The PDK used here is IHP SG13G2 with a modified .lib file: the timing, capacitance and power values were changed, while the .lef, .gds and wire RC files are unchanged. All results below are for the modified .lib, and differ from what the original PDK gives.

`src/rtl/imem_pkg.sv`:
```
// Shared definitions for the instruction memory and the logic that accesses it.
package imem_pkg;

    typedef enum logic [1:0] {
        OWN_NONE   = 2'd0,
        OWN_FETCH  = 2'd1,
        OWN_LOADER = 2'd2
    } owner_t;

    localparam int IMEM_DEPTH = 17;
    localparam int IMEM_IDX_W = 5;

    // A byte address names a whole instruction word only when its two LSBs are zero.
    function automatic logic word_aligned(input logic [1:0] lsb);
        return lsb == 2'b00;
    endfunction

endpackage

```
`src/rtl/imem_addr_check.sv`:
```
// Converts a byte address to a word index and flags misaligned or out-of-range accesses.
module imem_addr_check
    import imem_pkg::*;
#(
    parameter int ADDR_W = 32,
    parameter int DEPTH  = IMEM_DEPTH,
    parameter int IDX_W  = IMEM_IDX_W
) (
    input  logic [ADDR_W-1:0] addr,
    output logic [IDX_W-1:0]  idx,
    output logic              fault
);

    logic [ADDR_W-1:0] word;

    assign word  = addr >> 2;
    assign idx   = word[IDX_W-1:0];
    assign fault = !word_aligned(addr[1:0]) || (word >= ADDR_W'(DEPTH));

endmodule

```
`src/rtl/imem_port_arbiter.sv`:
```
// Shares the single-port instruction memory between fetch and loader, one access per cycle,
// steering the one-cycle-late read data back to the port that issued the read.
module imem_port_arbiter
    import imem_pkg::*;
#(
    parameter int ADDR_W        = 32,
    parameter int DEPTH         = IMEM_DEPTH,
    parameter int IDX_W         = IMEM_IDX_W,
    parameter int MAX_FETCH_RUN = 8
) (
    input  logic              clk,
    input  logic              rst,
    input  logic              f_req,
    input  logic [ADDR_W-1:0] f_addr,
    output logic              f_gnt,
    output logic              f_rvalid,
    output logic [31:0]       f_rdata,
    input  logic              ld_hold,
    input  logic              ld_req,
    input  logic              ld_we,
    input  logic [ADDR_W-1:0] ld_addr,
    input  logic [31:0]       ld_wdata,
    output logic              ld_gnt,
    output logic              ld_rvalid,
    output logic [31:0]       ld_rdata,
    output logic              addr_err,
    output logic              mem_en,
    output logic              mem_we,
    output logic [IDX_W-1:0]  mem_idx,
    output logic [31:0]       mem_wdata,
    input  logic [31:0]       mem_rdata
);

    localparam logic [7:0] RUN_MAX = 8'(MAX_FETCH_RUN);

    logic [7:0]        run_cnt;
    owner_t            resp_owner;
    logic              resp_fault;
    logic [31:0]       f_rdata_q;
    logic [31:0]       ld_rdata_q;
    logic [31:0]       resp_data;
    logic [ADDR_W-1:0] acc_addr;
    logic [IDX_W-1:0]  acc_idx;
    logic              acc_fault;
    logic              acc_any;

    // Grants are forced low during reset so every output reads zero while rst is high.
    always_comb begin
        f_gnt  = 1'b0;
        ld_gnt = 1'b0;
        if (!rst) begin
            if (ld_hold) begin
                ld_gnt = ld_req;
            end else if (f_req && ld_req) begin
                if (run_cnt == RUN_MAX) ld_gnt = 1'b1;
                else                    f_gnt  = 1'b1;
            end else begin
                f_gnt  = f_req;
                ld_gnt = ld_req;
            end
        end
    end

    assign acc_addr = ld_gnt ? ld_addr : f_addr;
    assign acc_any  = f_gnt | ld_gnt;

    imem_addr_check #(
        .ADDR_W (ADDR_W),
        .DEPTH  (DEPTH),
        .IDX_W  (IDX_W)
    ) u_addr_check (
        .addr  (acc_addr),
        .idx   (acc_idx),
        .fault (acc_fault)
    );

    // A faulting access keeps its grant but never reaches the array.
    assign mem_en    = acc_any & ~acc_fault;
    assign mem_we    = mem_en & ld_gnt & ld_we;
    assign mem_idx   = mem_en ? acc_idx : '0;
    assign mem_wdata = mem_we ? ld_wdata : '0;

    always_ff @(posedge clk or posedge rst) begin
        if (rst) begin
            run_cnt    <= '0;
            resp_owner <= OWN_NONE;
            resp_fault <= 1'b0;
            addr_err   <= 1'b0;
            f_rdata_q  <= '0;
            ld_rdata_q <= '0;
        end else begin
            if (ld_gnt || !ld_req)
                run_cnt <= '0;
            else if (f_gnt && run_cnt != RUN_MAX)
                run_cnt <= run_cnt + 8'd1;

            if (f_gnt)                resp_owner <= OWN_FETCH;
            else if (ld_gnt && !ld_we) resp_owner <= OWN_LOADER;
            else                       resp_owner <= OWN_NONE;

            resp_fault <= acc_fault;
            addr_err   <= acc_any & acc_fault;

            if (resp_owner == OWN_FETCH)  f_rdata_q  <= resp_data;
            if (resp_owner == OWN_LOADER) ld_rdata_q <= resp_data;
        end
    end

    // The owning port sees the array output live; the other port keeps its last word.
    assign resp_data = resp_fault ? '0 : mem_rdata;
    assign f_rvalid  = resp_owner == OWN_FETCH;
    assign ld_rvalid = resp_owner == OWN_LOADER;
    assign f_rdata   = f_rvalid  ? resp_data : f_rdata_q;
    assign ld_rdata  = ld_rvalid ? resp_data : ld_rdata_q;

endmodule

```
`config.mk`:
```
export PLATFORM = ihp-sg13g2
export DESIGN_NAME = imem_port_arbiter
export DESIGN_NICKNAME = d
export VERILOG_FILES = /design/src/rtl/imem_pkg.sv /design/src/rtl/imem_addr_check.sv /design/src/rtl/imem_port_arbiter.sv
export SDC_FILE = /design/constraint.sdc
export NUM_CORES = 1
export LEC_CHECK = 0
export ABC_CLOCK_PERIOD_IN_PS = 1300
export BUFFER_PORTS_ARGS = -buffer_cell sg13g2_buf_2
export CAP_MARGIN = 20
export CORE_MARGIN = 24
export CORE_UTILIZATION = 47
export DETAILED_ROUTE_END_ITERATION = 6
export LIB_FILES = /design/modified/sg13g2_stdcell_typ_1p20V_25C.lib
export PLACE_DENSITY = 0.82
export SLEW_MARGIN = 20
export SYNTH_ARGS = -nofsm -noshare
export SYNTH_HDL_FRONTEND = slang
export SYNTH_SLANG_ARGS = --single-unit
```
`constraint.sdc`:
```
create_clock -name clk -period 1.3 [get_ports clk]
set_input_delay 0.065 -clock clk [delete_from_list [all_inputs] [get_ports clk]]
set_output_delay 0.065 -clock clk [all_outputs]
set_load 0.005 [all_outputs]
```
`ihp-sg13g2_excerpts/config.mk`:
```
# From ihp-sg13g2/config.mk (excerpt)
# The design's config.mk overrides what is set with ?=.
export DONT_USE_CELLS += \
sg13g2_lgcp_1 \
sg13g2_sighold \
sg13g2_slgcp_1 \
sg13g2_dfrbp_2
export IO_PLACER_V ?= Metal2
export IO_PLACER_H ?= Metal3
export CORE_MARGIN ?= 17.5
export PLACE_DENSITY ?= 0.65
export MIN_ROUTING_LAYER    ?= Metal2
export MAX_ROUTING_LAYER    ?= Metal5
```
`ihp-sg13g2_excerpts/tech.lef`:
```
# From ihp-sg13g2/lef/sg13g2_tech.lef (excerpt)
LAYER Metal2
  TYPE ROUTING ;
  DIRECTION VERTICAL ;
  PITCH 0.48 ;
  WIDTH 0.20 ;
END Metal2
LAYER Metal3
  TYPE ROUTING ;
  DIRECTION HORIZONTAL ;
  PITCH 0.42 ;
  WIDTH 0.20 ;
END Metal3
LAYER Metal4
  TYPE ROUTING ;
  DIRECTION VERTICAL ;
  PITCH 0.48 ;
  WIDTH 0.20 ;
END Metal4
LAYER Metal5
  TYPE ROUTING ;
  DIRECTION HORIZONTAL ;
  PITCH 0.42 ;
  WIDTH 0.20 ;
END Metal5
# From ihp-sg13g2/lef/sg13g2_stdcell.lef (excerpt)
SITE CoreSite
  CLASS CORE ;
  SIZE 0.48 BY 3.78 ;
END CoreSite
```
`ihp-sg13g2_excerpts/setRC.tcl`:
```
# From ihp-sg13g2/setRC.tcl (excerpt)
# Resistance in kohm and capacitance in pF, per um of wire. Final timing uses extracted values instead.
set_layer_rc -layer Metal2 -resistance 2.53519E-03 -capacitance 1.69121E-04
set_layer_rc -layer Metal3 -resistance 1.54329E-03 -capacitance 1.82832E-04
set_layer_rc -layer Metal4 -resistance 6.31424E-04 -capacitance 1.66454E-04
set_layer_rc -layer Metal5 -resistance 6.84051E-04 -capacitance 8.57431E-05
set_wire_rc -signal -resistance 2.07259E-03 -capacitance 1.73072E-04
set_wire_rc -clock -resistance 2.48603E-03 -capacitance 1.44812E-04
```
`ihp-sg13g2_excerpts/modified/cells.lib`:
```
/* Modified .lib (not the original IHP SG13G2 values) */
/* An excerpt, not the whole library; the values are the modified ones that the flow read. It holds,
   for a selection of cell families, the type with the most instances after synthesis of the first
   run. It also covers part of the worst setup path after layout of the first run. Delay tables are
   given for some arcs of that path, cut to the rows and columns near its slews and loads. Of an
   arc's conditions, only those that set its delay on the path are kept. The other tables are
   samples, cut to their first index points. Everything else is left out. */
/* /design/modified/sg13g2_stdcell_typ_1p20V_25C.lib (modified) */
library (sg13g2_stdcell_typ_1p20V_25C) {
  delay_model : table_lookup;
  capacitive_load_unit (1,pf);
  leakage_power_unit : "1pW";
  time_unit : "1ns";
  voltage_unit : "1V";
  input_threshold_pct_fall : 50;
  input_threshold_pct_rise : 50;
  nom_voltage : 1.2;
  output_threshold_pct_fall : 50;
  output_threshold_pct_rise : 50;
  slew_lower_threshold_pct_fall : 20;
  slew_lower_threshold_pct_rise : 20;
  slew_upper_threshold_pct_fall : 80;
  slew_upper_threshold_pct_rise : 80;
  power_lut_template (POWER_7x7ds1) {
    variable_1 : input_transition_time;
    variable_2 : total_output_net_capacitance;
  }
  lu_table_template (TIMING_DELAY_7x7ds1) {
    variable_1 : input_net_transition;
    variable_2 : total_output_net_capacitance;
  }
  power_lut_template (passive_POWER_7x1ds1) {
    variable_1 : input_transition_time;
  }
  cell (sg13g2_a21oi_1) {
    area : 9.072;
    cell_leakage_power : 139.662;
    pin (Y) {
      direction : "output";
      function : "!((A1*A2)+B1)";
      timing () {
        related_pin : "A1";
        timing_sense : negative_unate;
        timing_type : combinational;
        cell_rise (TIMING_DELAY_7x7ds1) {
          index_1 ("0.0186, 0.0966");
          index_2 ("0.001, 0.0234, 0.039");
          values ( \
            "0.041281, 0.157259, 0.236488", \
            "0.0639301, 0.185823, 0.265425" \
          );
        }
      }
    }
    pin (A1) {
      direction : "input";
      capacitance : 0.0030742;
    }
    pin (A2) {
      direction : "input";
      capacitance : 0.00311048;
    }
    pin (B1) {
      direction : "input";
      capacitance : 0.00293586;
    }
  }
  cell (sg13g2_and3_1) {
    area : 12.7008;
    cell_leakage_power : 255.192;
    pin (X) {
      direction : "output";
      function : "(A*B*C)";
      timing () {
        related_pin : "A";
        timing_sense : positive_unate;
        timing_type : combinational;
        cell_rise (TIMING_DELAY_7x7ds1) {
          index_1 ("0.0186, 0.0966");
          index_2 ("0.001, 0.0234");
          values ( \
            "0.0925974, 0.170473", \
            "0.125351, 0.203753" \
          );
        }
      }
    }
    pin (A) {
      direction : "input";
      capacitance : 0.00182572;
    }
    pin (B) {
      direction : "input";
      capacitance : 0.00181038;
    }
    pin (C) {
      direction : "input";
      capacitance : 0.00181619;
    }
  }
  cell (sg13g2_buf_1) {
    area : 7.2576;
    cell_leakage_power : 162.166;
    pin (X) {
      direction : "output";
      function : "A";
    }
    pin (A) {
      direction : "input";
      capacitance : 0.00226339;
    }
  }
  cell (sg13g2_buf_4) {
    area : 14.5152;
    pin (X) {
      direction : "output";
      function : "A";
      timing () {
        related_pin : "A";
        timing_sense : positive_unate;
        timing_type : combinational;
        cell_fall (TIMING_DELAY_7x7ds1) {
          index_1 ("0.0186, 0.0966");
          index_2 ("0.001, 0.0936, 0.156");
          values ( \
            "0.0680646, 0.138044, 0.176644", \
            "0.108831, 0.17991, 0.218681" \
          );
        }
      }
    }
    pin (A) {
      direction : "input";
      capacitance : 0.00370215;
    }
  }
  cell (sg13g2_dfrbpq_1) {
    area : 48.9888;
    cell_leakage_power : 883.193;
    pin (Q) {
      direction : "output";
      function : "IQ";
    }
    pin (CLK) {
      direction : "input";
      capacitance : 0.00229883;
      internal_power () {
        rise_power (passive_POWER_7x1ds1) {
          index_1 ("0.0186, 0.0966");
          values ( \
            "0.0160179, 0.0154577" \
          );
        }
      }
    }
    pin (D) {
      direction : "input";
      capacitance : 0.00117828;
    }
    pin (RESET_B) {
      direction : "input";
      capacitance : 0.00422193;
    }
    ff (IQ,IQN) {
      clear : "RESET_B'";
      clocked_on : "CLK";
      next_state : "D";
    }
  }
  cell (sg13g2_dfrbpq_2) {
    area : 50.8032;
    pin (Q) {
      direction : "output";
      function : "IQ";
      timing () {
        related_pin : "CLK";
        timing_sense : non_unate;
        timing_type : rising_edge;
        cell_fall (TIMING_DELAY_7x7ds1) {
          index_1 ("0.0186, 0.0966");
          index_2 ("0.001, 0.0468");
          values ( \
            "0.126765, 0.174168", \
            "0.155323, 0.202672" \
          );
        }
      }
    }
    pin (CLK) {
      direction : "input";
      capacitance : 0.00230662;
    }
    pin (D) {
      direction : "input";
      capacitance : 0.00118132;
    }
    pin (RESET_B) {
      direction : "input";
      capacitance : 0.0042585;
    }
    ff (IQ,IQN) {
      clear : "RESET_B'";
      clocked_on : "CLK";
      next_state : "D";
    }
  }
  cell (sg13g2_inv_1) {
    area : 5.4432;
    cell_leakage_power : 132.937;
    pin (Y) {
      direction : "output";
      function : "!(A)";
      timing () {
        related_pin : "A";
        timing_sense : negative_unate;
        timing_type : combinational;
        cell_rise (TIMING_DELAY_7x7ds1) {
          index_1 ("0.0186, 0.0966, 0.174");
          index_2 ("0.001, 0.0234, 0.039");
          values ( \
            "0.0129558, 0.053485, 0.0807263", \
            "0.025095, 0.0802488, 0.108575", \
            "0.0311594, 0.101449, 0.133079" \
          );
        }
      }
    }
    pin (A) {
      direction : "input";
      capacitance : 0.0028101;
    }
  }
  cell (sg13g2_mux2_1) {
    area : 18.144;
    cell_leakage_power : 312.851;
    pin (X) {
      direction : "output";
      function : "(!S*A0)+(S*A1)";
    }
    pin (A0) {
      direction : "input";
      capacitance : 0.00261372;
    }
    pin (A1) {
      direction : "input";
      capacitance : 0.00271153;
    }
    pin (S) {
      direction : "input";
      capacitance : 0.00474729;
    }
  }
  cell (sg13g2_mux2_2) {
    area : 19.9584;
    pin (X) {
      direction : "output";
      function : "(!S*A0)+(S*A1)";
      timing () {
        related_pin : "S";
        timing_sense : positive_unate;
        timing_type : combinational;
        when : "(!A0 * A1)";
        cell_fall (TIMING_DELAY_7x7ds1) {
          index_1 ("0.0186, 0.0966");
          index_2 ("0.0468, 0.078");
          values ( \
            "0.162316, 0.191743", \
            "0.18682, 0.216488" \
          );
        }
      }
    }
    pin (A0) {
      direction : "input";
      capacitance : 0.00260576;
    }
    pin (A1) {
      direction : "input";
      capacitance : 0.00270275;
    }
    pin (S) {
      direction : "input";
      capacitance : 0.00473965;
    }
  }
  cell (sg13g2_nand2_1) {
    area : 7.2576;
    cell_leakage_power : 97.4947;
    pin (Y) {
      direction : "output";
      function : "!(A*B)";
      timing () {
        related_pin : "A";
        timing_sense : negative_unate;
        timing_type : combinational;
        cell_rise (TIMING_DELAY_7x7ds1) {
          index_1 ("0.0186, 0.0966");
          index_2 ("0.001, 0.0234");
          values ( \
            "0.0190831, 0.0729627", \
            "0.0367127, 0.108791" \
          );
        }
      }
      internal_power () {
        related_pin : "B";
        rise_power (POWER_7x7ds1) {
          index_1 ("0.0186, 0.0966");
          index_2 ("0.001, 0.0234, 0.039");
          values ( \
            "0.00285804, 0.00307421, 0.00303805", \
            "0.00263453, 0.00287476, 0.00288238" \
          );
        }
      }
    }
    pin (A) {
      direction : "input";
      capacitance : 0.00308795;
    }
    pin (B) {
      direction : "input";
      capacitance : 0.00318659;
    }
  }
  cell (sg13g2_nor4_2) {
    area : 21.7728;
    cell_leakage_power : 313.27;
    pin (Y) {
      direction : "output";
      function : "!(A+B+C+D)";
      timing () {
        related_pin : "C";
        timing_sense : negative_unate;
        timing_type : combinational;
        cell_rise (TIMING_DELAY_7x7ds1) {
          index_1 ("0.0186, 0.0966");
          index_2 ("0.001, 0.0468, 0.078");
          values ( \
            "0.0713619, 0.285875, 0.429739", \
            "0.0898287, 0.306251, 0.450551" \
          );
        }
      }
    }
    pin (A) {
      direction : "input";
      capacitance : 0.00420398;
    }
    pin (B) {
      direction : "input";
      capacitance : 0.00417353;
    }
    pin (C) {
      direction : "input";
      capacitance : 0.0041406;
    }
    pin (D) {
      direction : "input";
      capacitance : 0.0040398;
    }
  }
  cell (sg13g2_o21ai_1) {
    area : 9.072;
    cell_leakage_power : 176.03;
    pin (Y) {
      direction : "output";
      function : "!((A1+A2)*B1)";
      timing () {
        related_pin : "A2";
        timing_sense : negative_unate;
        timing_type : combinational;
        cell_fall (TIMING_DELAY_7x7ds1) {
          index_1 ("0.0186, 0.0966, 0.174");
          index_2 ("0.001, 0.0234, 0.039");
          values ( \
            "0.0424682, 0.144367, 0.213689", \
            "0.0675708, 0.18224, 0.252458", \
            "0.081293, 0.213464, 0.28701" \
          );
        }
      }
      internal_power () {
        related_pin : "B1";
        rise_power (POWER_7x7ds1) {
          index_1 ("0.0186, 0.0966");
          index_2 ("0.001, 0.0234");
          values ( \
            "0.00296896, 0.00386929", \
            "0.00270009, 0.00345551" \
          );
        }
      }
    }
    pin (A1) {
      direction : "input";
      capacitance : 0.00350641;
    }
    pin (A2) {
      direction : "input";
      capacitance : 0.00347422;
    }
    pin (B1) {
      direction : "input";
      capacitance : 0.00333802;
    }
  }
  cell (sg13g2_or2_1) {
    area : 9.072;
    cell_leakage_power : 257.365;
    pin (X) {
      direction : "output";
      function : "(A+B)";
    }
    pin (A) {
      direction : "input";
      capacitance : 0.00182687;
    }
    pin (B) {
      direction : "input";
      capacitance : 0.00169987;
    }
  }
  cell (sg13g2_or4_1) {
    area : 14.5152;
    pin (X) {
      direction : "output";
      function : "(A+B+C+D)";
      timing () {
        related_pin : "B";
        timing_sense : positive_unate;
        timing_type : combinational;
        cell_fall (TIMING_DELAY_7x7ds1) {
          index_1 ("0.0186, 0.0966");
          index_2 ("0.001, 0.0234");
          values ( \
            "0.208524, 0.308497", \
            "0.239029, 0.339182" \
          );
        }
      }
    }
    pin (A) {
      direction : "input";
      capacitance : 0.00191501;
    }
    pin (B) {
      direction : "input";
      capacitance : 0.00184789;
    }
    pin (C) {
      direction : "input";
      capacitance : 0.00182365;
    }
    pin (D) {
      direction : "input";
      capacitance : 0.00176289;
    }
  }
  cell (sg13g2_xor2_1) {
    area : 14.5152;
    cell_leakage_power : 219.932;
    pin (X) {
      direction : "output";
      function : "(A^B)";
      timing () {
        related_pin : "A";
        timing_sense : non_unate;
        timing_type : combinational;
        cell_rise (TIMING_DELAY_7x7ds1) {
          index_1 ("0.0186, 0.0966");
          index_2 ("0.001, 0.0234, 0.039");
          values ( \
            "0.0428701, 0.139187, 0.205154", \
            "0.0637579, 0.16335, 0.229532" \
          );
        }
      }
    }
    pin (A) {
      direction : "input";
      capacitance : 0.00436641;
    }
    pin (B) {
      direction : "input";
      capacitance : 0.00390306;
    }
  }
}
```
The following results are with the modified .lib, not the original.
# [Word level (Yosys, flattened, before mapping)]
# Index checks and enable logic that the tools add are counted.
[totals] regBits=76 in_bits=134 wordCells=46
[classes] add_sub_neg=1 magnitude_cmp=1 n_eq_ne=4 mux=18 bitwise=6 n_reduce_logical=10
[ops] operator="32-bit 2-to-1 mux" n=5
[ops] operator="30-bit by 5-bit greater-or-equal comparator with 1-bit output, second input constant" n=1
[ops] operator="8-bit 2-to-1 mux" n=2
[ops] operator="8-bit by 1-bit adder with 8-bit output, second input constant" n=1
[ops] operator="8-bit by 4-bit == test with 1-bit output, second input constant" n=1
[ops] operator="1-bit 2-to-1 mux" n=8
[ops] operator="8-bit by 4-bit inequality test with 1-bit output, second input constant" n=1
[ops] operator="5-bit 2-to-1 mux" n=1
[ops] operator="1-bit bitwise AND" n=4
[ops] operator="2-bit 2-to-1 mux" n=2
[ops] operator="1-bit logical AND" n=3
[ops] operator="1-bit logical NOT" n=3
[ops] operator="2-bit by 1-bit == test with 1-bit output, second input constant" n=1
[ops] operator="2-bit == test, second input constant" n=1
[ops] operator="2-bit logical NOT" n=1
[ops] operator="1-bit logical OR" n=2
[ops] operator="2-bit nonzero test" n=1
[ops] operator="1-bit NOT" n=1
[ops] operator="1-bit bitwise OR" n=1

# [Logic depth before layout (Yosys ltp)]
# Gate-level depths: netlist of the first run.
[logic_depth] word_depth=14 depth_mapped=8 depth_no_buf=5

# [Cells and area by module]
# From an unflattened synthesis of the first run, not the netlist that was laid out.
[unflattened] hier_cells=400 hier_area_um2=6958.2
[modules_own_cells] module="imem_port_arbiter" instances=1 cells_per_inst=383 area_each_um2=6751.4 seq_area_each_um2=3723.1
[modules_own_cells] module="imem_addr_check" instances=1 cells_per_inst=17 area_each_um2=206.8 seq_area_each_um2=0.0

# [Worst setup path after synthesis of the first run]
# No wires, ideal clock.
[synth_path] kind="input port to flip-flop" from="in rst" to="reg run_cnt[3]" setup_time_ns=0.090 arrival_ns=1.077 required_ns=1.210 setup_slack_ns=0.133 path_stages=5 path_buffers=0 cell_sequence="inv_1 -> and3_1 -> nand2_1 -> xor2_1 -> nor2_1"
[synth_via] elab_chain_cells=3 word_cells_on_any_way=6 cone_classes="mux (3); reduce/logical (3)"
[synth_rtl] element="start, declared" line_no="imem_port_arbiter.sv:12" source="input logic rst,"
[synth_rtl] element="1-bit 2-to-1 mux" line_no="imem_port_arbiter.sv:51" source="if (!rst) begin"
[synth_rtl] element="1-bit logical OR / 1-bit logical AND (equally long branches)" line_no="imem_port_arbiter.sv:92, imem_port_arbiter.sv:94"
[synth_rtl] element="8-bit 2-to-1 mux / 2-bit nonzero test (equally long branches)"
[synth_rtl] element="end signal, assigned" line_no="imem_port_arbiter.sv:95" source="run_cnt <= run_cnt + 8'd1;"
[synth_rtl] element="end, declared" line_no="imem_port_arbiter.sv:36" source="logic [7:0] run_cnt;"
# Parallel ways exist; a longest one is shown, timed or not.
# A chain may end at the register's enable or synchronous reset.

# [Worst setup path after layout of the first run]
[layout_path] from="reg run_cnt[7]" to="out mem_wdata[18]"
[layout_via] elab_chain_cells=14 word_cells_on_any_way=20 cone_classes="order compare (1); eq/ne (1); mux (10); bitwise (5); reduce/logical (3)"
[layout_rtl] element="8-bit by 4-bit == test with 1-bit output *" line_no="imem_port_arbiter.sv:55" source="if (run_cnt == RUN_MAX) ld_gnt = 1'b1;"
[layout_rtl] element="parallel branches: the longest is 10 deep, another holds 30-bit by 5-bit greater-or-equal comparator with 1-bit output"
[layout_rtl] element="1-bit bitwise AND * (2 in series)" line_no="imem_port_arbiter.sv:79" source="assign mem_we = mem_en & ld_gnt & ld_we;"
[layout_rtl] element="32-bit 2-to-1 mux *" line_no="imem_port_arbiter.sv:81" source="assign mem_wdata = mem_we ? ld_wdata : '0;"
[layout_rtl] element="end, declared" line_no="imem_port_arbiter.sv:30" source="output logic [31:0] mem_wdata,"
# Every way passes the cells marked *.

# [Use of the excerpt's cells after synthesis of the first run]
[synth_cell_usage] lib_cell="nand2_1" n=103 area_um2=747.5
[synth_cell_usage] lib_cell="dfrbpq_1" n=76 area_um2=3723.1
[synth_cell_usage] lib_cell="o21ai_1" n=66 area_um2=598.8
[synth_cell_usage] lib_cell="buf_1" n=28 area_um2=203.2
[synth_cell_usage] lib_cell="nor4_2" n=26 area_um2=566.1
[synth_cell_usage] lib_cell="mux2_1" n=7 area_um2=127.0
[synth_cell_usage] lib_cell="inv_1" n=6 area_um2=32.7
[synth_cell_usage] lib_cell="a21oi_1" n=5 area_um2=45.4
[synth_cell_usage] lib_cell="xor2_1" n=4 area_um2=58.1
[synth_cell_usage] lib_cell="and3_1" n=2 area_um2=25.4
[synth_cell_usage] lib_cell="or2_1" n=2 area_um2=18.1
[synth_cell_usage] lib_cell="mux2_2" n=1 area_um2=20.0
[synth_cell_usage] lib_cell="buf_4" n=1 area_um2=14.5
[synth_cell_usage] lib_cell="or4_1" n=1 area_um2=14.5
[synth_cell_usage] lib_cell="types not in the excerpt (13)" n=105 area_um2=1177.5
[synth_cell_usage] lib_cell="all cells" n=433 area_um2=7371.9

# [Slew, load and delay along the final worst setup path of the first run]
# With extracted wires. A load is pins plus wire; the timer also models wire resistance, so a delay can differ from the table's value at that load.
[layout_path_start] kind="flip-flop to output port" launch_clock_arrival_ns=0.3740
[layout_arcs] lib_cell="dfrbpq_2" arc="CLK -> Q" edge_in_out="rise -> fall" wire_delay_in_ns=0.0000 input_transition_ns=0.0343 load_pF=0.0099 arc_delay_ns=0.1417
[layout_arcs] lib_cell="or4_1" arc="B -> X" edge_in_out="fall -> fall" wire_delay_in_ns=0.0001 input_transition_ns=0.0220 load_pF=0.0055 arc_delay_ns=0.2299
[layout_arcs] lib_cell="nor4_2" arc="C -> Y" edge_in_out="fall -> rise" wire_delay_in_ns=0.0000 input_transition_ns=0.0558 load_pF=0.0086 arc_delay_ns=0.1158
[layout_arcs] lib_cell="o21ai_1" arc="A2 -> Y" edge_in_out="rise -> fall" wire_delay_in_ns=0.0001 input_transition_ns=0.1034 load_pF=0.0120 arc_delay_ns=0.1255
[layout_arcs] lib_cell="mux2_2" arc="S -> X" edge_in_out="fall -> fall" wire_delay_in_ns=0.0001 input_transition_ns=0.0954 load_pF=0.0495 arc_delay_ns=0.1885
[layout_arcs] lib_cell="buf_4" arc="A -> X" edge_in_out="fall -> fall" wire_delay_in_ns=0.0009 input_transition_ns=0.0801 load_pF=0.0444 arc_delay_ns=0.1332
[layout_arcs] lib_cell="nor4_2" arc="B -> Y" edge_in_out="fall -> rise" wire_delay_in_ns=0.0004 input_transition_ns=0.0528 load_pF=0.0088 arc_delay_ns=0.1284
[layout_arcs] lib_cell="buf_2" arc="A -> X" edge_in_out="rise -> rise" wire_delay_in_ns=0.0001 input_transition_ns=0.1112 load_pF=0.0116 arc_delay_ns=0.1250
[layout_path_end] arrival_ns=1.5638 required_ns=1.2350 setup_slack_ns=-0.3288

The following results are with the modified .lib, not the original.
==> results of run 1 <==
through the flow:
| step | TNS [ps] | instance area, µm² | hold slack, ps | power (mW) | setup slack, ps |
|---|---|---|---|---|---|
| floorplan | 0 | 7370 | 140 | 4.86 | 133 |
| global placement | 0 | 9660 | 225 | 5.11 | 45.5 |
| detailed placement | -655 | 9670 | 231 | 5.13 | -63.3 |
| CTS | -11070 | 11000 | 3.54 | 7.03 | -306 |
| global route | -16820 | 11600 | 26.6 | 7.27 | -415 |
| finish | -11200 | 11600 | 30.6 | 7.11 | -329 |
critical path, delay by kind of cell (launching register included):
family	cells	cell delay [ps]
flops	1	140
simple gates	3	480
compound gates	1	130
mux	1	190
buf+inv	2	250
cells in the final DEF, fill, tap and decap left out, types with 6 or more instances in the layout:
cell	instances
sg13g2_buf_1	81
sg13g2_buf_2	247
sg13g2_buf_4	10
sg13g2_buf_8	41
sg13g2_dfrbpq_1	73
sg13g2_dlygate4sd3_1	34
sg13g2_inv_1	6
sg13g2_mux2_1	7
sg13g2_nand2_1	103
sg13g2_nand2b_1	43
sg13g2_nor2_1	13
sg13g2_nor4_1	19
sg13g2_nor4_2	28
sg13g2_o21ai_1	66
sequential cells by signal, indices dropped and copies added (netlist names):
register,cells
addr_err,1
f_rdata_q,32
ld_rdata_q,32
resp_fault,1
resp_owner,2
run_cnt,8
synthesized netlist by cell type (5+ instances only):
| cell | n | area share |
|---|---|---|
| sg13g2_inv_1 | 6 | 0.0044 |
| sg13g2_o21ai_1 | 66 | 0.081 |
| sg13g2_nand2_1 | 103 | 0.10 |
| sg13g2_nor4_1 | 21 | 0.031 |
| sg13g2_nand2b_1 | 46 | 0.057 |
| sg13g2_a21oi_1 | 5 | 0.0062 |
| sg13g2_nor3_2 | 5 | 0.011 |
| sg13g2_dfrbpq_1 | 76 | 0.51 |
| sg13g2_mux2_1 | 7 | 0.017 |
| sg13g2_buf_1 | 28 | 0.028 |
| sg13g2_nor2_1 | 13 | 0.013 |
| sg13g2_nor4_2 | 26 | 0.077 |
area by class of cell:
cell class,instances,area (µm²),share of cell area
clock buffers,21,421,0.0363
multi-input cells,318,3260,0.281
repair buffers,394,4170,0.359
flip-flops and latches,76,3730,0.321
inverters,6,32.7,0.00281
path summary, 6_finish.rpt:
path                                        startpoint                      end  slack [ps]  cells after the start
worst max-delay path            run_cnt[7]$_DFFE_PP0P_            mem_wdata[18]        -330                      7
worst min-delay path                               rst   run_cnt[4]$_DFFE_PP0P_          30                      4
worst max register to register  run_cnt[7]$_DFFE_PP0P_       addr_err$_DFF_PP0_           0                      9
worst min register to register  f_rdata_q[1]$_DFF_PP0_   f_rdata_q[1]$_DFF_PP0_         240                      2
max in group asynchronous                          rst  f_rdata_q[24]$_DFF_PP0_         390                      5
min in group asynchronous                          rst   run_cnt[1]$_DFFE_PP0P_         430                      3
cell families (layout without fill, tap and decap cells):
| family | after synthesis | after routing | synth area share |
|---|---|---|---|
| XOR/XNOR | 6 | 6 | 0.0118 |
| flip-flops | 76 | 76 | 0.505 |
| buffers and inverters | 39 | 421 | 0.0586 |
| AND/OR/NAND/NOR | 232 | 232 | 0.316 |
| multiplexers | 8 | 8 | 0.0199 |
| AO/OA/AOI/OAI | 72 | 72 | 0.0888 |
routing by layer:
layer / track usage / up-vias / share of wire
Metal1: - / 2314 / -
Metal2: 0.240 / 2195 / 0.49
Metal3: 0.183 / 120 / 0.49
Metal4: 0 / 3 / 0.020
Metal5: 0 / - / 0.00079
report_power, final:
part	internal, mW	switching, mW	total, mW
clock network	1.25	0.583	1.84
registers	4.64	0.00788	4.65
logic	0.390	0.226	0.616
total	6.29	0.817	7.11
repair_timing:
| item | in CTS | in global routing |
|---|---|---|
| cloned | 0 | 0 |
| hold buffers | 34 | 0 |
| pin swaps | 18 | 52 |
| setup buffers | 17 | 36 |
| gates resized for setup | 39 | 56 |
| setup endpoints to repair | 85 | 103 |
| hold endpoints to repair | 71 | 0 |
==> flow_summary.rst, run 1 <==
.. list-table::
   :header-rows: 1

   * - Metric
     - Value
   * - Routed length on Metal4
     - 501 µm
   * - Top fanout value on the critical path
     - 7
   * - Number of nets in the layout
     - 947
   * - Tightest Pin Transition
     - 287 ps
   * - Seq/Total Area, Yosys
     - 0.505
   * - Largest net degree at the start of global routing
     - 17
   * - Maximum operating frequency
     - 614 MHz
   * - Wire length the detailed router placed on Metal2
     - 12400 µm
   * - Area growth from synthesis to final layout
     - 57.5%
   * - Starting utilization of the core area
     - 0.488
   * - Placed wire-length estimate after detailed placement
     - 18700 µm
   * - Amount of wire on Metal3 after detailed routing
     - 12400 µm
   * - Outcome
     - finished, violations left
   * - Number of violations reported at the end of detailed-routing iteration 0
     - 248
   * - Via count of the first global-routing pass
     - 4669
   * - Total power per unit cell area
     - 612 nW/µm²
   * - Average cell area after synthesis
     - 17.0 µm²
   * - Fraction of the core area covered by cells at the end of the flow
     - 0.769
   * - Overflow left after global routing
     - 0
   * - Total wire length
     - 25300 µm
   * - Maximum VDD drop
     - 0.0126 V
   * - Remaining antenna violation count after routing
     - 0
   * - Number of antenna violations at the first check in global routing
     - 0
   * - Number of distinct library cells after synthesis
     - 27
   * - Number of design rule violations left after detail routing
     - 0
   * - Area of the die
     - 30000 µm²
   * - Warning count from the yosys run
     - 1
   * - Worst endpoint required time
     - 1240 ps
   * - Slew Viols, Final
     - 0
   * - Cell repeated most along the worst path
     - sg13g2_nor4_2
   * - Top_reg_cell synth
     - sg13g2_dfrbpq_1
   * - Count of placed standard cells including taps
     - 708
   * - Die extent in y
     - 173 µm
   * - Max-capacitance violation count
     - 0
   * - Setup crit end kind
     - primary output
   * - Layout Skew
     - 16.3 ps
   * - Ratio of routed vias to standard cells
     - 5.68
   * - Worst relative slew slack
     - 0.885
   * - Die Span X
     - 173 µm
   * - Post-detailed-route wirelength per cell
     - 31.0 µm
   * - Crit path time final
     - 1630 ps
   * - Hold violation count in the final report
     - 0
   * - Core footprint
     - 15100 µm²
   * - Global-route wire length before repair
     - 35300 µm
   * - Synthesized netlist net count
     - 567
   * - Worst Path Arrival
     - 1560 ps
   * - Inserted tap cell count
     - 0
   * - Crit path kind
     - flip-flop to primary output
   * - H-Tree Depth
     - 4
   * - Number of clock sinks seen by CTS
     - 76
   * - Source-to-sink clock delay at the later pin of the worst-skew pair
     - 380 ps
   * - Critical path cell sequence
     - or4_1 -> nor4_2 -> o21ai_1 -> mux2_2 -> buf_4 -> nor4_2 -> buf_2
   * - Netlist Area Pre-Place
     - 7370 µm²
   * - Failing checks
     - fanout limit, setup timing
   * - Share of the cycle needed by the critical path after routing
     - 1.25
   * - Syn Inst Count
     - 433
   * - Count of boundary I/O pins
     - 242
   * - Pins over their fanout limit
     - 1
   * - Fraction of final layout cells sized beyond drive strength 1
     - 0.418
   * - Total GRT Usage
     - 0.104
   * - Clock buffer depth
     - 2
   * - Clock transition at the registers of the reported paths
     - 40 ps
   * - IO Port Bufs
     - 241
   * - Layout filler cell count
     - 627
   * - Unrepaired setup endpoints after global routing
     - yes
   * - Clock buffer count from CTS
     - 17
   * - TritonCTS clock tree
     - done
   * - Library cell contributing the largest single delay on the critical path
     - sg13g2_or4_1
   * - Final weighted congestion in routability-driven placement
     - 0.668
   * - Ant diodes
     - 0
   * - 1st-pass router iterations
     - 4
   * - Flip-flop and latch count after synthesis
     - 76
   * - Cell chosen for the clock root
     - sg13g2_buf_4
   * - Crit-path max cell delay
     - 230 ps
   * - Sort of element at the start of the critical path
     - flip-flop
   * - Leakage power total
     - 544 nW
   * - Class of the tightest hold or removal check
     - input pin to flip-flop
   * - Final cell count without fillers
     - 815
   * - Min setup slack post-route
     - -329 ps
   * - Total via count in the routed design
     - 4632
   * - Final setup violation count
     - 42
   * - Count of standard-cell rows
     - 32
Note: power is estimated with default switching activity, not from simulation.
==> inputs of run 2 (changes only) <==
--- a/config.mk
+++ b/config.mk
@@ -5,14 +5,15 @@
 export SDC_FILE = /design/constraint.sdc
 export NUM_CORES = 1
 export LEC_CHECK = 0
-export ABC_CLOCK_PERIOD_IN_PS = 1300
+export ABC_CLOCK_PERIOD_IN_PS = 1900
 export BUFFER_PORTS_ARGS = -buffer_cell sg13g2_buf_2
 export CAP_MARGIN = 20
 export CORE_MARGIN = 24
-export CORE_UTILIZATION = 47
+export CORE_UTILIZATION = 40
 export DETAILED_ROUTE_END_ITERATION = 6
 export LIB_FILES = /design/modified/sg13g2_stdcell_typ_1p20V_25C.lib
-export PLACE_DENSITY = 0.82
+export PLACE_DENSITY = 0.71
+export RECOVER_POWER = 50
 export SLEW_MARGIN = 20
 export SYNTH_ARGS = -nofsm -noshare
 export SYNTH_HDL_FRONTEND = slang
==> constraint.sdc (replaced) <==
create_clock -name clk -period 1.9 [get_ports clk]
set_input_delay 0.095 -clock clk [delete_from_list [all_inputs] [get_ports clk]]
set_output_delay 0.095 -clock clk [all_outputs]
set_load 0.005 [all_outputs]
The following results are with the modified .lib, not the original.
==> run 2 against run 1 <==
Compared with the run above:
- the flow finishes with violations (fanout limit)
- clock power is 32% lower
- non-clock buffer count is 57 lower
- combinational power is 43% lower
- die area is 13% higher
- sequential power is 32% lower
- via count is 8.9% lower
- global-route usage is 1.3 points lower
- critical path depth is 1 higher
- first-iteration DRC count is 18% higher
==> flow_summary.rst, run 2 (synthesis results as in run 1) <==
.. list-table::
   :header-rows: 1

   * - Metric
     - Value
   * - Final setup violation count
     - 0 (-100%)
   * - Area of the die
     - 33800 µm² (+13%)
   * - Crit path time final
     - 1750 ps
   * - Total non-filler cell area in the finished layout
     - 10700 µm² (-8.2%)
   * - Final weighted congestion in routability-driven placement
     - 0.673 (+0.70%)
   * - Count of standard-cell rows
     - 35 (+9.4%)
   * - Cell chosen for the clock root
     - sg13g2_buf_4
   * - Class of the tightest hold or removal check
     - input pin to flip-flop
   * - Number of antenna violations at the first check in global routing
     - 0 (unchanged)
   * - Count of boundary I/O pins
     - 242 (unchanged)
   * - Area growth from synthesis to final layout
     - 44.6%
   * - 1st-pass router iterations
     - 4 (unchanged)
   * - Max-capacitance violation count
     - 0 (unchanged)
   * - Most frequent cells in the layout
     - sg13g2_buf_2, sg13g2_nand2_1, sg13g2_dfrbpq_1
   * - Critical path cell sequence
     - or4_1 -> nor4_2 -> o21ai_1 -> buf_2 -> buf_1 -> mux2_1 -> and4_1 -> buf_2
   * - Wire length the detailed router placed on Metal2
     - 10600 µm (-14%)
   * - Sum of negative setup slack
     - 0 ps (+11200 ps)
   * - Die extent in y
     - 184 µm (+6.1%)
   * - Top fanout value on the critical path
     - 4 (-3)
   * - Worst Path Arrival
     - 1660 ps (+100 ps)
   * - Total power per unit cell area
     - 449 nW/µm² (-27%)
   * - Failing checks
     - fanout limit
   * - Worst endpoint required time
     - 1800 ps (+560 ps)
   * - Setup crit end kind
     - primary output
   * - Number of violations reported at the end of detailed-routing iteration 0
     - 292 (+18%)
   * - Min setup slack post-route
     - 147 ps (+475 ps)
   * - Post-detailed-route wirelength per cell
     - 30.2 µm (-2.7%)
   * - Routed length on Metal4
     - 257 µm (-49%)
   * - Clock buffer count from CTS
     - 17 (unchanged)
   * - Total via count in the routed design
     - 4219 (-8.9%)
   * - Library cell contributing the largest single delay on the critical path
     - sg13g2_or4_1
   * - Amount of wire on Metal3 after detailed routing
     - 12000 µm (-3.0%)
   * - Place WS
     - 250 ps (+313 ps)
   * - TritonCTS clock tree
     - done
   * - Top Registers
     - f_rdata_q x32, ld_rdata_q x32, run_cnt x8
   * - Cell repeated most along the worst path
     - sg13g2_buf_2
   * - Maximum VDD drop
     - 0.0116 V (-8.1%)
   * - Die Span X
     - 184 µm (+6.1%)
   * - Share of the cycle needed by the critical path after routing
     - 0.923
   * - Worst relative slew slack
     - 0.895 (+0.00944)
   * - Layout Skew
     - 4.69 ps (-11.6 ps)
   * - Highest metal layer with signal wires
     - Metal4
   * - Leakage power total
     - 932 nW (+71%)
   * - Inserted tap cell count
     - 0 (unchanged)
   * - Clock transition at the registers of the reported paths
     - 40 ps (about the same)
   * - Number of design rule violations left after detail routing
     - 0 (unchanged)
   * - Via count of the first global-routing pass
     - 4566 (-2.2%)
   * - Core footprint
     - 17900 µm² (+19%)
   * - Maximum operating frequency
     - 570 MHz
   * - Crit-path max cell delay
     - 250 ps (+20 ps)
   * - H-Tree Depth
     - 4 (unchanged)
   * - Leading cell type in the layout, fill and taps excluded
     - sg13g2_buf_2
   * - Number of nets in the layout
     - 890 (-6.0%)
   * - Outcome
     - finished, violations left
   * - Tightest Pin Transition
     - 263 ps (-23.7 ps)
   * - Starting utilization of the core area
     - 0.412 (-0.0767)
   * - Crit path kind
     - flip-flop to primary output
   * - Slew Viols, Final
     - 0 (unchanged)
   * - Source-to-sink clock delay at the later pin of the worst-skew pair
     - 370 ps (about the same)
   * - Sort of element at the start of the critical path
     - flip-flop
   * - Overflow left after global routing
     - 0 (unchanged)
   * - Ratio of routed vias to standard cells
     - 5.57 (-2.1%)
   * - IO Port Bufs
     - 241 (unchanged)
   * - Fraction of the core area covered by cells at the end of the flow
     - 0.595 (-0.174)
   * - Fraction of final layout cells sized beyond drive strength 1
     - 0.391 (-0.0279)
   * - Total wire length
     - 22900 µm (-9.5%)
   * - Post-Place Cell Area
     - 9590 µm² (-0.81%)
   * - Global-route wire length before repair
     - 33800 µm (-4.4%)
   * - Placed wire-length estimate after detailed placement
     - 18800 µm (+0.24%)
   * - Hold violation count in the final report
     - 0 (unchanged)
   * - Pins over their fanout limit
     - 1 (unchanged)
   * - Unrepaired setup endpoints after global routing
     - no
   * - Number of clock sinks seen by CTS
     - 76 (unchanged)
   * - Remaining antenna violation count after routing
     - 0 (unchanged)
   * - Clock buffer depth
     - 2 (unchanged)
   * - Total GRT Usage
     - 0.0910 (-0.0133)
   * - Largest net degree at the start of global routing
     - 17 (unchanged)
   * - Ant diodes
     - 0 (unchanged)
==> run 2: changes by cell type in the layout (fill, tap and decap cells not counted), sizes merged <==
cell         change
buf             -59
dlygate4sd3      +2
==> run 2: final timing paths <==
path | start | slack (ps) | to | cells after the start
max | run_cnt[6]$_DFFE_PP0P_ | 150 | mem_we | 8
min | f_req | 30 | resp_owner[0]$_DFF_PP0_ | 4
max reg2reg | run_cnt[6]$_DFFE_PP0P_ | 680 | run_cnt[6]$_DFFE_PP0P_ | 8
min reg2reg | f_rdata_q[19]$_DFF_PP0_ | 240 | f_rdata_q[19]$_DFF_PP0_ | 2
max in group asynchronous | rst | 720 | ld_rdata_q[8]$_DFF_PP0_ | 6
min in group asynchronous | rst | 440 | run_cnt[4]$_DFFE_PP0P_ | 3
==> run 2: worst max-delay path, delay by kind of cell (launching register included) <==
family	cells	cell delay (ps)
and+or+nand+nor	3	530
muxes	1	140
buffers and inverters	3	340
AOI/OAI and AO/OA	1	130
DFF	1	150
==> run 2: final cells by class <==
| class | instances | area [µm²] |
|---|---|---|
| Fill cell | 965 | 7250 |
| Timing Repair Buffer | 337 | 3260 |
| Multi-Input combinational cell | 318 | 3220 |
| Sequential cell | 76 | 3720 |
| Inverter | 6 | 32.7 |
| Clock buffer | 21 | 421 |
==> run 2: power by group <==
part | internal (mW) | total, mW | switching [mW]
logic | 0.213 | 0.351 | 0.139
registers | 3.18 | 3.18 | 0.00537
clock network | 0.857 | 1.25 | 0.392
==> run 2: stage by stage <==
step           power, mW  instances  hold WS, ps
3_3_place_gp        3.50        698          227
6_report            4.78        758         26.7
3_5_place_dp        3.51        698          231
5_1_grt             4.90        758         3.54
2_1_floorplan       3.33        433          170
4_1_cts             4.80        756         1.32
==> run 2: metal layers <==
layer   vias up  GRT usage
Metal3       59      0.166
Metal2     1965      0.201
Metal4        0          0
Metal1     2195          -
Metal5        -          0
==> run 2: timing repair <==
action / 4_1_cts / 5_1_grt
endpoints found under the setup margin: 13 / 37
resized for setup: 5 / 13
gates cloned: 0 / 0
hold endpoints to repair: 76 / 2
pin swaps: 1 / 2
setup buffers: 2 / 1
hold buffers: 35 / 1
==> inputs of run 3 (changes only) <==
--- a/config.mk
+++ b/config.mk
@@ -11,6 +11,7 @@
 export CORE_MARGIN = 24
 export CORE_UTILIZATION = 40
 export DETAILED_ROUTE_END_ITERATION = 6
+export HOLD_SLACK_MARGIN = 0.15
 export LIB_FILES = /design/modified/sg13g2_stdcell_typ_1p20V_25C.lib
 export PLACE_DENSITY = 0.71
 export RECOVER_POWER = 50
The following results are with the modified .lib, not the original.
==> run 3 against run 2 <==
Compared with the run above:
- the flow still finishes with violations (fanout limit)
- combinational power increased by 3%
- final cell count increased by 1.3%
- worst hold slack improved by 170 ps
- count of clock-buffer cells in the layout unchanged
- non-clock buffer count increased by 10
- final area increased by 1.4%
- sequential share of layout area decreased by 0.52 points
- critical endpoint is now mem_wdata[22]
- largest cell class unchanged
==> flow_summary.rst, run 3 (synthesis results as in run 1) <==
.. list-table::
   :header-rows: 1

   * - Metric
     - Value
   * - Outcome
     - finished, violations left
   * - Failing checks
     - fanout limit
   * - Largest net degree at the start of global routing
     - 17 (unchanged)
   * - Slew Viols, Final
     - 0 (unchanged)
   * - Total GRT Usage
     - 0.0915 (+0.000583)
   * - Number of nets in the layout
     - 900 (+1.1%)
   * - Core footprint
     - 17900 µm² (unchanged)
   * - Starting utilization of the core area
     - 0.412 (unchanged)
   * - Number of antenna violations at the first check in global routing
     - 0 (unchanged)
   * - Worst Path Arrival
     - 1690 ps (+30 ps)
   * - Power consumption
     - 4.80 mW (+0.24%)
   * - Count of boundary I/O pins
     - 242 (unchanged)
   * - Count of placed standard cells including taps
     - 698 (unchanged)
   * - Area of the die
     - 33800 µm² (unchanged)
   * - Top fanout value on the critical path
     - 8 (+4)
   * - Crit path time final
     - 1790 ps (+35.7 ps)
   * - Global-route wire length before repair
     - 34000 µm (+0.75%)
   * - Pins over their fanout limit
     - 1 (unchanged)
   * - Class of the tightest hold or removal check
     - input pin to flip-flop
   * - Hold violation count in the final report
     - 0 (unchanged)
   * - Fraction of final layout cells sized beyond drive strength 1
     - 0.385 (-0.00508)
   * - Remaining antenna violation count after routing
     - 0 (unchanged)
   * - Setup slack of the most critical reg-to-reg path
     - 270 ps (-410 ps)
   * - Share of the cycle needed by the critical path after routing
     - 0.942 (+0.0188)
   * - Total wire length
     - 23000 µm (+0.57%)
   * - Total non-filler cell area in the finished layout
     - 10800 µm² (+1.4%)
   * - Tightest Pin Transition
     - 266 ps (+2.72 ps)
   * - Number of violations reported at the end of detailed-routing iteration 0
     - 307 (+5.1%)
   * - Worst endpoint required time
     - 1800 ps (about the same)
   * - Final weighted congestion in routability-driven placement
     - 0.673 (unchanged)
   * - Cell chosen for the clock root
     - sg13g2_buf_4
   * - Clock transition at the registers of the reported paths
     - 40 ps (about the same)
   * - Via count of the first global-routing pass
     - 4613 (+1.0%)
   * - Number of design rule violations left after detail routing
     - 0 (unchanged)
   * - Count of standard-cell rows
     - 35 (unchanged)
   * - Terminus of the critical flop-to-flop path
     - addr_err$_DFF_PP0_
   * - IO Port Bufs
     - 241 (unchanged)
   * - TritonCTS clock tree
     - done
   * - 1st-pass router iterations
     - 4 (unchanged)
   * - Crit path kind
     - flip-flop to primary output
   * - Clock buffer depth
     - 2 (unchanged)
   * - Leading cell type in the layout, fill and taps excluded
     - sg13g2_buf_2
   * - Die extent in y
     - 184 µm (unchanged)
   * - Area growth from synthesis to final layout
     - 46.7%
   * - Ant diodes
     - 0 (unchanged)
   * - Ratio of routed vias to standard cells
     - 5.55 (-0.20%)
   * - Clock buffer count from CTS
     - 17 (unchanged)
   * - Worst relative slew slack
     - 0.894 (-0.00108)
   * - Unrepaired setup endpoints after global routing
     - yes
   * - Post-Place Cell Area
     - 9590 µm² (unchanged)
   * - Leakage power total
     - 920 nW (-1.2%)
   * - Cells on Worst Hold Path
     - 5 (+1)
   * - Worst reg2reg path startpoint
     - run_cnt[0]$_DFFE_PP0P_
   * - Maximum operating frequency
     - 559 MHz (-2.0%)
   * - Total via count in the routed design
     - 4266 (+1.1%)
   * - Post-detailed-route wirelength per cell
     - 30.0 µm (-0.74%)
   * - H-Tree Depth
     - 4 (unchanged)
   * - Most frequent cells in the layout
     - sg13g2_buf_2, sg13g2_nand2_1, sg13g2_dfrbpq_1
   * - Source of the worst hold timing path
     - ld_hold
   * - Placed wire-length estimate after detailed placement
     - 18800 µm (unchanged)
   * - Final cell count without fillers
     - 768 (+1.3%)
   * - Layout Skew
     - 4.67 ps (-0.0145 ps)
   * - Source-to-sink clock delay at the later pin of the worst-skew pair
     - 370 ps (about the same)
   * - Overflow left after global routing
     - 0 (unchanged)
   * - Final setup violation count
     - 0 (unchanged)
   * - Die Span X
     - 184 µm (unchanged)
   * - Setup crit end kind
     - primary output
   * - Number of cells on the worst reg-to-reg path
     - 8 (unchanged)
   * - Destination of the worst hold path
     - addr_err$_DFF_PP0_
   * - Inserted tap cell count
     - 0 (unchanged)
   * - Sort of element at the start of the critical path
     - flip-flop
   * - Number of clock sinks seen by CTS
     - 76 (unchanged)
   * - Total power per unit cell area
     - 444 nW/µm² (-1.2%)
   * - Top Registers
     - f_rdata_q x32, ld_rdata_q x32, run_cnt x8
   * - Maximum VDD drop
     - 0.0116 V (about the same)
   * - Max-capacitance violation count
     - 0 (unchanged)
run 3: cell count changes in the layout (fill, tap and decap cells not counted):
cell	previous run	this run
sg13g2_dlygate4sd3_1	36	45
sg13g2_dfrbpq_2	1	0
sg13g2_dfrbpq_1	75	76
sg13g2_buf_2	238	239
run 3: per-layer routing:
layer	vias up	track usage	wire length, µm
Metal5	-	0	0
Metal4	0	0	284
Metal3	72	0.167	12100
Metal2	1978	0.203	10700
Metal1	2216	-	-
run 3: how the worst max path moves through the flow:
stage          depth (start not counted)                   start                     end  slack, ps
6_report                               8  run_cnt[0]$_DFFE_PP0P_           mem_wdata[22]        110
4_1_cts                                9  run_cnt[0]$_DFFE_PP0P_                  mem_we          9
3_3_place_gp                           8  run_cnt[0]$_DFFE_PP0P_           mem_wdata[15]        330
5_1_grt                                9  run_cnt[0]$_DFFE_PP0P_              mem_idx[0]        -20
2_1_floorplan                          5                     rst  run_cnt[3]$_DFFE_PP0P_        700
3_5_place_dp                           8  run_cnt[0]$_DFFE_PP0P_           mem_wdata[22]        250
run 3: area by class of cell:
class                   count  area [µm²]
clock buffers              21         421
fillers                   953        7100
inverters                   6        32.7
multi-input cells         318        3220
flip-flops and latches     76        3720
repair buffers            347        3420
run 3: power by group:
group | internal [mW] | switching, mW
clock network | 0.857 | 0.392
registers | 3.18 | 0.00536
logic | 0.223 | 0.140
run 3: metrics by stage:
stage | TNS, ps | setup slack [ps] | utilization | hold WS [ps]
after floorplan | 0 | 703 | - | 170
after global placement | 0 | 330 | 0.536 | 227
after detailed placement | 0 | 250 | 0.536 | 231
after CTS | 0 | 9.35 | 0.602 | 177
after global routing | -81.7 | -20.6 | 0.604 | 192
final | 0 | 111 | 0.604 | 194
run 3: timing repair:
item	in CTS	in global routing
setup endpoints to repair	13	37
pin swaps	1	2
hold buffers	45	0
gates resized for setup	5	13
setup buffers	2	2
hold endpoints to repair	80	0
run 3: worst max-delay path: stages (launching register included):
cell,delay (ps)
sg13g2_dfrbpq_1,170
sg13g2_or4_1,240
sg13g2_nor4_2,130
sg13g2_o21ai_1,140
sg13g2_mux2_2,170
sg13g2_buf_4,120
sg13g2_buf_4,120
sg13g2_nor4_2,120
sg13g2_buf_2,120
